File: src/rtl/fifo_ctrl_pkg.sv
// fifo_defs: shared FIFO geometry defaults and derived sizes.
package fifo_defs;
  localparam int FIFO_ADDR_WIDTH = 4;
  localparam int FIFO_BUS_SIZE = 32;
  function automatic int mem_length(input int aw);
    return 1 << aw;
  endfunction
  function automatic int count_width(input int aw);
    return aw + 1;
  endfunction
endpackage

File: src/rtl/fifo_ctrl_ptr.sv
// fifo_ptr: wrapping W-bit pointer with increment enable and async active-low reset.
module fifo_ptr #(
  parameter int W = 4
) (
  input  logic         clk,
  input  logic         rst_n,
  input  logic         inc_i,
  output logic [W-1:0] ptr_o
);
  logic [W-1:0] ptr_q, ptr_d;
  always_comb ptr_d = inc_i ? ptr_q + W'(1) : ptr_q;
  always_ff @(posedge clk or negedge rst_n)
    if (!rst_n) ptr_q <= '0;
    else ptr_q <= ptr_d;
  assign ptr_o = ptr_q;
endmodule

File: src/rtl/fifo_ctrl.sv
// fifo_ctrl: pointer, occupancy and status control that turns memoria into a synchronous FIFO.
// Optional almost_full/almost_empty thresholds are enabled by defining FIFO_THRESH_EN.
import fifo_defs::*;
module fifo_ctrl #(
  parameter int ADDR_WIDTH = FIFO_ADDR_WIDTH,
  parameter int BUS_SIZE = FIFO_BUS_SIZE
) (
  input  logic                  clk,
  input  logic                  reset_L,
  input  logic                  push,
  input  logic [BUS_SIZE-1:0]   push_data,
  input  logic                  pop,
  output logic [BUS_SIZE-1:0]   pop_data,
  output logic                  pop_valid,
  output logic                  full,
  output logic                  empty,
  output logic [ADDR_WIDTH:0]   count,
  output logic                  error,
  output logic                  almost_full,
  output logic                  almost_empty,
  input  logic [ADDR_WIDTH-1:0] thresh_af,
  input  logic [ADDR_WIDTH-1:0] thresh_ae,
  output logic                  mem_write,
  output logic                  mem_read,
  output logic [ADDR_WIDTH-1:0] mem_addressW,
  output logic [ADDR_WIDTH-1:0] mem_addressR,
  output logic [BUS_SIZE-1:0]   mem_data_in,
  input  logic [BUS_SIZE-1:0]   mem_data_out
);
  localparam int CW = count_width(ADDR_WIDTH);
  localparam logic [CW-1:0] FULL_CNT = CW'(mem_length(ADDR_WIDTH));
  logic [CW-1:0] count_q, count_d;
  logic pop_valid_q, error_q, error_d;
  logic push_ok, pop_ok;
  // Status comes from registered count only, so a same-cycle pop never frees a slot for push (and vice versa).
  always_comb begin
    full = count_q == FULL_CNT;
    empty = count_q == '0;
    push_ok = push & ~full;
    pop_ok = pop & ~empty;
    count_d = count_q + CW'(push_ok) - CW'(pop_ok);
    error_d = error_q | (push & full) | (pop & empty);
  end
  always_ff @(posedge clk or negedge reset_L)
    if (!reset_L) begin
      count_q <= '0;
      pop_valid_q <= 1'b0;
      error_q <= 1'b0;
    end else begin
      count_q <= count_d;
      pop_valid_q <= pop_ok;
      error_q <= error_d;
    end
  fifo_ptr #(.W(ADDR_WIDTH)) u_wr_ptr (.clk(clk), .rst_n(reset_L), .inc_i(push_ok), .ptr_o(mem_addressW));
  fifo_ptr #(.W(ADDR_WIDTH)) u_rd_ptr (.clk(clk), .rst_n(reset_L), .inc_i(pop_ok), .ptr_o(mem_addressR));
  assign mem_write = push_ok & reset_L;
  assign mem_read = pop_ok & reset_L;
  assign mem_data_in = push_data;
  assign pop_data = mem_data_out;
  assign pop_valid = pop_valid_q;
  assign count = count_q;
  assign error = error_q;
`ifdef FIFO_THRESH_EN
  assign almost_full = count_q >= FULL_CNT - {1'b0, thresh_af};
  assign almost_empty = count_q <= {1'b0, thresh_ae};
`else
  logic unused_thresh;
  assign unused_thresh = ^{thresh_af, thresh_ae};
  assign almost_full = 1'b0;
  assign almost_empty = 1'b0;
`endif
endmodule

File: config.mk
export PLATFORM = ihp-sg13g2
export DESIGN_NAME = fifo_ctrl
export DESIGN_NICKNAME = d
export VERILOG_FILES = /design/src/rtl/fifo_ctrl_pkg.sv /design/src/rtl/fifo_ctrl_ptr.sv /design/src/rtl/fifo_ctrl.sv
export SDC_FILE = /design/constraint.sdc
export NUM_CORES = 1
export LEC_CHECK = 0
export ABC_AREA = 1
export ABC_CLOCK_PERIOD_IN_PS = 1100
export BUFFER_PORTS_ARGS = -buffer_cell sg13g2_buf_2
export CAP_MARGIN = 25
export CORE_ASPECT_RATIO = 1.25
export CORE_MARGIN = 24
export CORE_UTILIZATION = 25
export DETAILED_ROUTE_END_ITERATION = 6
export PLACE_DENSITY = 0.66
export SYNTH_ARGS = -nofsm -noshare
export SYNTH_HDL_FRONTEND = slang
export SYNTH_HIERARCHICAL = 1
export SYNTH_SLANG_ARGS = --single-unit
File: constraint.sdc
create_clock -name clk -period 1.1 [get_ports clk]
set_clock_uncertainty 0.05 [all_clocks]
set_input_delay 0.11 -clock clk [delete_from_list [all_inputs] [get_ports clk]]
set_output_delay 0.11 -clock clk [all_outputs]
set_load 0.005 [all_outputs]
==> results.json, run 1 <==
{
  "die_w_um": 125,
  "start_kind": "flop",
  "cts_root_buf": "buf_4",
  "slowest_delay_ns": 0.19,
  "route.metal3.wl_um": 1300,
  "synth_comb_area_leader": "buffers and inverters",
  "period_needed_ns": 1.17,
  "path_max_fanout": 4,
  "antenna_found_initial": 0,
  "worst_pin_slew_ns": 0.209,
  "num_rows": 24,
  "end_kind": "flop",
  "path_class": "flop to flop",
  "nNetsFinal": 212,
  "dieArea_um2": 18100,
  "drtPass1Iterations": 4,
  "wl_per_cell_um": 23.0,
  "grt_max_degree": 9,
  "relSlewSlack_pct": 91.7,
  "drv_slew": 0,
  "fp.dieH_um": 145,
  "synth_flop_cell": "dfrbpq_1",
  "wl_metal4_um": 53,
  "wl_metal2_um": 1800,
  "power_leakage_nw": 321,
  "rsz0062_at_grt": "yes",
  "initial_utilization_pct": 26.7,
  "instances_no_fill": 137,
  "drv_fanout": 0,
  "synth_cells": 148,
  "final-setup-viol-count": 4,
  "synth_area_leaders": "dfrbpq_1, buf_1, xnor2_1",
  "ir_worst_vdd_mv": 4.49,
  "area_growth_pct": 1.66,
  "synth-compound-area-share_pct": 0.974,
  "yosys.area_share.simple_pct": 19.3,
  "hold_violations": 0,
  "ys_ff_latch": 15,
  "tapCellCount": 0,
  "seq_area_frac_synth_pct": 39.4,
  "synth_xor_area_share_pct": 10.9,
  "crit_arrival_ns": 1.19,
  "grt_pass1_wl_um": 4670,
  "critPathSlowestCell": "dfrbpq_2",
  "syn_avg_cell_area_um2": 12.6,
  "yosys.area.top_type_share_pct": 39.4,
  "cts_sinks": 15,
  "vias_per_cell": 5.21,
  "fin_ws_ns": -0.0675,
  "syn_area_um2": 1860,
  "critical_path.top_delay_family": "simple AND/OR/NAND/NOR gates",
  "max_cap_violations": 0,
  "clk_pin_slew_worst_paths_ns": 0.04,
  "cts_tree": "built",
  "grt_overflow": 0,
  "drc": 0,
  "dp_hpwl_um": 2540,
  "portBuffers": 22,
  "cts_buffer_depth": 2,
  "hp-class": "primary input to flop",
  "final_antenna_net_count": 0,
  "required_ns": 1.12,
  "first_iter_violations": 21,
  "yosys.area.top_type": "dfrbpq_1",
  "hold_slack_ns": 0.0656,
  "htreeDepth": 2,
  "outcome": "finished, violations left",
  "worstPathCellList": "nor2_2, buf_1, nand3_1, nor2_2, nor2b_2, nand2_2, nand2_2, nand2_2, nand3_1, nand2_1, nand2_1, nand2_1",
  "core_area_um2": 6970,
  "wl_um": 3150,
  "cts_made_buffers": 5,
  "num_io_pins": 161,
  "synthMuxAreaShare_pct": 0,
  "violations": "setup timing",
  "layout-drive-gt1-share_pct": 39.4,
  "yosysWarnings": 5,
  "synthMostInstantiatedCell": "buf_1",
  "grt_pass1_vias": 724,
  "netlist_top_cells_count": "buf_1, dfrbpq_1, nand2_1",
  "fill_cells": 502,
  "path_buf_inv": 1,
  "vias": 714,
  "finalSetupTns_ns": -0.123,
  "yosysUniqueCellTypes": 18,
  "finalCritPeriodShare_pct": 106,
  "grtUsageTotal_pct": 2.37,
  "powerDensity_nw_per_um2": 1310,
  "place_inst": 124,
  "antenna_cells": 0,
  "worst_skew_pair.late_latency_ns": 0.18,
  "max_freq_ghz": 0.857,
  "gp_congestion": 0.516
}
registers in the layout, summed over array words and instances (netlist names):
signal,count
pop_valid,1
error,1
u_wr_ptr/ptr_o,4
u_rd_ptr/ptr_o,4
count,5
cell usage in the layout, fill, tap and decap left out:
master / synthesis / routed
buf_2: 0 / 25
dfrbpq_2: 0 / 2
nor2b_1: 1 / 1
xnor2_1: 10 / 10
nor2b_2: 2 / 2
xor2_1: 4 / 4
nand2b_1: 1 / 1
nor2_2: 4 / 6
buf_4: 0 / 5
tielo: 1 / 2
dfrbpq_1: 15 / 13
inv_1: 10 / 10
nor2_1: 3 / 1
inv_2: 1 / 2
nand2_1: 12 / 7
buf_1: 66 / 23
a21oi_1: 1 / 1
nand4_1: 3 / 3
o21ai_1: 1 / 1
nand3_1: 6 / 6
nand2_2: 7 / 12
cell families (layout without fill, tap and decap cells):
logic type      count (synthesis)  count (layout)
other cells                     1               2
compound gates                  2               2
xor+xnor                       14              14
buf+inv                        77              65
simple gates                   39              39
flops                          15              15
where the power goes:
part | switching, mW | internal [mW] | total, mW
clock network | 0.133 | 0.189 | 0.322
registers | 0.136 | 1.12 | 1.25
logic | 0.430 | 0.474 | 0.904
what timing repair did:
| action | CTS | global route |
|---|---|---|
| setup buffers | 1 | 6 |
| endpoints found under the setup margin | 3 | 11 |
| pin swaps | 1 | 1 |
| hold buffers | 0 | 0 |
| resized for setup | 1 | 10 |
metal layers:
layer | up-vias | share of wire, % | GRT usage, %
Metal4 | 0 | 1.7 | 0.376
Metal3 | 28 | 41 | 3.36
Metal2 | 313 | 57 | 6.07
Metal1 | 373 | - | -
Metal5 | - | 0 | 0
layout make-up:
type / count / area (um^2) / area share, %
flip-flops and latches: 15 / 738 / 39.0
multi-input cells: 55 / 606 / 32.0
repair buffers: 46 / 379 / 20.0
clock buffers: 7 / 87.1 / 4.60
inverters: 11 / 63.5 / 3.35
tie cells: 2 / 14.5 / 0.766
clock inverters: 1 / 5.44 / 0.287
worst reg2reg max path, delay by kind of cell, from the launching register on:
| family | cells | stage delay (ns) |
|---|---|---|
| flip-flops | 1 | 0.19 |
| AND/OR/NAND/NOR | 11 | 0.70 |
| buffers and inverters | 1 | 0.09 |
final timing paths:
check / endpoint / startpoint / depth (start not counted) / slack (ns)
max in group asynchronous: u_wr_ptr/ptr_o[1]$_DFFE_PN0P_ / reset_L / 2 / 0.64
hold reg to reg: u_wr_ptr/ptr_o[2]$_DFFE_PN0P_ / u_wr_ptr/ptr_o[2]$_DFFE_PN0P_ / 1 / 0.25
hold / removal: error$_DFF_PN0_ / push / 3 / 0.07
setup reg to reg: count[3]$_DFF_PN0_ / count[2]$_DFF_PN0_ / 12 / -0.07
min in group asynchronous: u_rd_ptr/ptr_o[3]$_DFFE_PN0P_ / reset_L / 1 / 0.08
setup / recovery: count[3]$_DFF_PN0_ / count[2]$_DFF_PN0_ / 12 / -0.07
through the flow:
step                      instance area [um^2]  utilization, %  setup WS, ns  power, mW
after global routing                      1890            27.2        -0.167       2.65
after global placement                    1730            24.9       -0.0199       2.12
after CTS                                 1840            26.4       -0.0402       2.48
after detailed placement                  1730            24.9       -0.0450       2.14
final                                     1890            27.2       -0.0675       2.48
after floorplan                           1880               -       -0.0161       1.76
(Power assumes the default switching activity.)
==> inputs of run 2 (changes only) <==
--- a/config.mk
+++ b/config.mk
@@ -6,14 +6,13 @@
 export NUM_CORES = 1
 export LEC_CHECK = 0
 export ABC_AREA = 1
-export ABC_CLOCK_PERIOD_IN_PS = 1100
+export ABC_CLOCK_PERIOD_IN_PS = 1450
 export BUFFER_PORTS_ARGS = -buffer_cell sg13g2_buf_2
 export CAP_MARGIN = 25
 export CORE_ASPECT_RATIO = 1.25
 export CORE_MARGIN = 24
 export CORE_UTILIZATION = 25
 export DETAILED_ROUTE_END_ITERATION = 6
-export PLACE_DENSITY = 0.66
 export SYNTH_ARGS = -nofsm -noshare
 export SYNTH_HDL_FRONTEND = slang
 export SYNTH_HIERARCHICAL = 1
==> constraint.sdc (replaced) <==
create_clock -name clk -period 1.45 [get_ports clk]
set_clock_uncertainty 0.05 [all_clocks]
set_input_delay 0.145 -clock clk [delete_from_list [all_inputs] [get_ports clk]]
set_output_delay 0.145 -clock clk [all_outputs]
set_load 0.005 [all_outputs]
==> run 2 against run 1 <==
The flow now finishes without violations; design area shrank 11%; setup slack gained 0.22 ns; combinational power shrank 39%; cell count shrank 17%.
==> results.json, run 2 (synthesis results as in run 1) <==
{
  "die_w_um": 125,
  "area_growth_pct": -9.25,
  "cts_buffer_depth": 2,
  "cpMostUsedCell": "nand2_1",
  "reg2reg_from": "count[2]$_DFF_PN0_",
  "outcome": "finished, final reports clean",
  "metal2_usage_pct": 5.07,
  "required_ns": 1.46,
  "antenna_cells": 0,
  "max_freq_ghz": 0.773,
  "drv_slew": 0,
  "wl_metal4_um": 24,
  "wl_per_cell_um": 23.4,
  "cts_root_buf": "buf_4",
  "htreeDepth": 2,
  "relSlewSlack_pct": 93.0,
  "vias": 596,
  "end_kind": "flop",
  "finalCritPeriodShare_pct": 89.2,
  "drv_fanout": 0,
  "drtPass1Iterations": 4,
  "period_needed_ns": 1.29,
  "total_power_mw": 1.73,
  "power_leakage_nw": 335,
  "antenna_found_initial": 0,
  "clk_pin_slew_worst_paths_ns": 0.03,
  "cts_made_buffers": 5,
  "vias_per_cell": 5.23,
  "layout-drive-gt1-share_pct": 36.0,
  "grt_use_metal4_pct": 0.226,
  "critPathLaunch": "count[2]$_DFF_PN0_",
  "wl_um": 2670,
  "dpl_worst_slack_ns": 0.152,
  "grtUsageTotal_pct": 2.05,
  "grt_max_degree": 8,
  "fill_cells": 498,
  "path_buf_inv": 0,
  "dieArea_um2": 18100,
  "cts_setup_buffers": 0,
  "hold_violations": 0,
  "largest_reg_flops": 5,
  "route.metal3.wl_um": 1180,
  "fp.dieH_um": 145,
  "final_common_cell": "buf_2",
  "hold_depth": 3,
  "grt_overflow": 0,
  "path_max_fanout": 6,
  "powerDensity_nw_per_um2": 1020,
  "grt_pass1_vias": 591,
  "gp_congestion": 0.518,
  "ir_worst_vdd_mv": 1.92,
  "tapCellCount": 0,
  "slowest_delay_ns": 0.23,
  "cts_sinks": 15,
  "num_io_pins": 161,
  "worstPathCellList": "nor2_2, nand3_1, nor2_2, nor2b_2, nand2_1, nand2_1, nand2_2, nand3_1, nand2_1, nand2_1, nand2_1",
  "finalSetupTns_ns": 0,
  "max_cap_violations": 0,
  "final-setup-viol-count": 0,
  "fin_ws_ns": 0.156,
  "num_rows": 24,
  "core_area_um2": 6970,
  "crit_cells": 11,
  "path_class": "flop to flop",
  "cts_tree": "built",
  "r2r_cells": 11,
  "final_cell_mix": "buf_2, dfrbpq_1, nand2_1",
  "worst_skew_pair.late_latency_ns": 0.18,
  "nNetsFinal": 191,
  "portBuffers": 22,
  "rsz0062_at_grt": "no",
  "wl_metal2_um": 1470,
  "first_iter_violations": 12,
  "critPathSlowestCell": "dfrbpq_1",
  "start_kind": "flop",
  "dp_hpwl_um": 2240,
  "cts-hold-fix-buffers": 0,
  "drc": 0,
  "critical_path.top_delay_family": "simple AND/OR/NAND/NOR gates",
  "use_metal3_pct": 3.12,
  "worstHoldStart": "push",
  "crit_arrival_ns": 1.31,
  "initial_utilization_pct": 26.7,
  "hp-class": "primary input to flop",
  "worst_pin_slew_ns": 0.176,
  "grt_pass1_wl_um": 3970,
  "final_antenna_net_count": 0,
  "gr-max-usage-layer": "Metal2",
  "cts_resized": 0
}
## run 2: cell types whose count changed in the layout (fill, tap and decap cells not counted)
cell and delta:
dfrbpq_1 +2, nor2_1 +2, nand2_1 +5, dfrbpq_2 -2
inv_1 +1, nor2_2 -2, nand2_2 -5, buf_2 -3
buf_1 -20, inv_2 -1
## run 2: report_power, final
| part | internal [mW] | switching, mW |
|---|---|---|
| Combinational | 0.289 | 0.258 |
| Sequential | 0.841 | 0.124 |
| Clock | 0.128 | 0.0928 |
## run 2: cell type report
cell class                 count  area (um^2)  area share, %
timing repair buffer          25          221           13.1
clock inverter                 1         5.44          0.322
multi-input combinational     55          581           34.3
inverter                      11         61.7           3.65
sequential                    15          735           43.5
clock buffer                   5         72.6           4.29
tie                            2         14.5          0.858
## run 2: metal layers
layer	vias to the layer above	part of all wire [%]
Metal5	-	0
Metal4	0	0.90
Metal3	14	44
Metal2	253	55
Metal1	329	-
## run 2: worst min-delay path, cell delays in order
cell	delay [ns]
buf_2	0.07
inv_1	0.03
o21ai_1	0.06
## run 2: through the flow
stage	std cells	instance area (um^2)	hold slack (ns)	util [%]
floorplan	149	1870	0.192	-
global placement	108	1610	0.240	23.2
detailed placement	108	1610	0.240	23.2
CTS	114	1690	0.109	24.3
global route	114	1690	0.118	24.3
finish	114	1690	0.106	24.3
## run 2: worst paths after layout
path	slack [ns]	end
setup / recovery	0.16	count[3]$_DFF_PN0_
hold / removal	0.11	error$_DFF_PN0_
setup reg to reg	0.16	count[3]$_DFF_PN0_
hold reg to reg	0.25	u_rd_ptr/ptr_o[2]$_DFFE_PN0P_
max in group asynchronous	0.82	u_wr_ptr/ptr_o[1]$_DFFE_PN0P_
min in group asynchronous	0.14	u_rd_ptr/ptr_o[1]$_DFFE_PN0P_
==> inputs of run 3 (changes only) <==
--- a/config.mk
+++ b/config.mk
@@ -13,6 +13,8 @@
 export CORE_MARGIN = 24
 export CORE_UTILIZATION = 25
 export DETAILED_ROUTE_END_ITERATION = 6
+export PLACE_DENSITY = 0.63
+export SETUP_SLACK_MARGIN = 0.5
 export SYNTH_ARGS = -nofsm -noshare
 export SYNTH_HDL_FRONTEND = slang
 export SYNTH_HIERARCHICAL = 1
==> run 3 against run 2 <==
First-iteration DRC count grew 33%; fmax is 10% higher; setup slack better by 0.12 ns; design area increased by 12%; critical endpoint is now mem_write; highest routed layer unchanged.
==> results.json, run 3 (synthesis results as in run 1) <==
{
  "outcome": "finished, final reports clean",
  "grt_pass1_wl_um": 4610,
  "cts_made_buffers": 5,
  "path_class": "flop to output port",
  "final_cell_mix": "buf_2, buf_1, dfrbpq_1",
  "power_leakage_nw": 324,
  "area_growth_pct": 1.75,
  "rsz0062_at_grt": "yes",
  "finalSetupTns_ns": 0,
  "die_w_um": 125,
  "path_max_fanout": 4,
  "cts-hold-fix-buffers": 0,
  "dp_hpwl_um": 2300,
  "final-setup-viol-count": 0,
  "dieArea_um2": 18100,
  "rrSetupSlack_ns": 0.29,
  "cts_tree": "built",
  "end_kind": "output port",
  "grtUsageTotal_pct": 2.43,
  "grt_overflow": 0,
  "num_io_pins": 161,
  "powerDensity_nw_per_um2": 984,
  "initial_utilization_pct": 26.7,
  "gp_congestion": 0.521,
  "drtPass1Iterations": 3,
  "crit_arrival_ns": 0.98,
  "drc": 0,
  "grt_max_degree": 8,
  "final_antenna_net_count": 0,
  "drv_fanout": 0,
  "grt_pass1_vias": 718,
  "cts_buffer_depth": 2,
  "cts_sinks": 15,
  "clk_pin_slew_worst_paths_ns": 0.04,
  "worst_pin_slew_ns": 0.190,
  "period_needed_ns": 1.17,
  "antenna_cells": 0,
  "num_rows": 24,
  "fp.dieH_um": 145,
  "portBuffers": 22,
  "largest_reg_flops": 5,
  "tapCellCount": 0,
  "htreeDepth": 2,
  "drv_slew": 0,
  "start_kind": "flop",
  "nNetsFinal": 207,
  "layout-drive-gt1-share_pct": 43.9,
  "fin_util_pct": 27.2,
  "required_ns": 1.25,
  "hp-class": "primary input to flop",
  "core_area_um2": 6970,
  "worst_skew_pair.late_latency_ns": 0.19,
  "wl_per_cell_um": 23.5,
  "final_common_cell": "buf_2",
  "first_iter_violations": 16,
  "hold_violations": 0,
  "cts_root_buf": "buf_4",
  "antenna_found_initial": 0,
  "max_freq_ghz": 0.853,
  "finalCritPeriodShare_pct": 80.8,
  "max_cap_violations": 0,
  "ir_worst_vdd_mv": 4.60,
  "relSlewSlack_pct": 92.4,
  "vias_per_cell": 5.01,
  "vias": 661,
  "wl_um": 3110
}
## run 3: cell types whose count changed in the layout (fill, tap and decap cells not counted)
cell	delta
buf_8	+2
inv_2	+1
nand2_1	-3
buf_2	+4
inv_1	-3
nand2_2	+3
buf_1	+12
nor2_1	-1
dfrbpq_2	+4
dfrbpq_1	-4
inv_4	+2
nor2_2	+1
## run 3: path summary, 6_finish.rpt
path / startpoint / to / cells after the start
worst max-delay path: count[3]$_DFF_PN0_ / mem_write / 7
worst min-delay path: push / error$_DFF_PN0_ / 3
worst max register to register: count[3]$_DFF_PN0_ / count[0]$_DFF_PN0_ / 8
worst min register to register: u_wr_ptr/ptr_o[2]$_DFFE_PN0P_ / u_wr_ptr/ptr_o[2]$_DFFE_PN0P_ / 1
max in group asynchronous: reset_L / count[3]$_DFF_PN0_ / 2
min in group asynchronous: reset_L / u_rd_ptr/ptr_o[0]$_DFFE_PN0P_ / 1
## run 3: routing by layer
metal	global-route usage, %	vias up	wire length [um]
Metal2	4.84	274	1450
Metal1	-	361	-
Metal3	4.42	26	1550
Metal5	0	-	0
Metal4	0.552	0	110
## run 3: final cells by class
cell class	instances	area, um^2
Sequential cell	15	742
Clock buffer	7	87.1
Fill cell	492	5070
Timing Repair Buffer	41	377
Tie cell	2	14.5
Inverter	11	74.4
Clock inverter	1	5.44
Multi-Input combinational cell	55	595
## run 3: worst max-delay path, stage by stage (launching register included)
cell and delay, ns:
dfrbpq_2 0.19, nor2_2 0.09, nand4_1 0.15, nand2_2 0.09, buf_2 0.10, buf_8 0.07, nor2_2 0.02, buf_2 0.08
## run 3: through the flow
step,instance area (um^2),worst slack [ns],instances,total power [mW],hold WS [ns]
after floorplan,1880,0.334,149,1.34,0.192
after global placement,1620,0.226,108,1.53,0.240
after detailed placement,1620,0.220,108,1.54,0.240
after CTS,1840,0.281,130,1.87,0.0837
after global routing,1900,0.196,132,2.00,0.0914
final,1900,0.278,132,1.87,0.0899
## run 3: power breakdown
group | internal (mW) | switching (mW)
Combinational | 0.348 | 0.298
Clock | 0.144 | 0.106
Sequential | 0.851 | 0.118
## run 3: what timing repair did
item,4_1_cts,5_1_grt
setup buffers,14,2
hold endpoints to repair,0,0
endpoints found under the setup margin,15,16
gates resized for setup,9,9
pin swaps,7,6
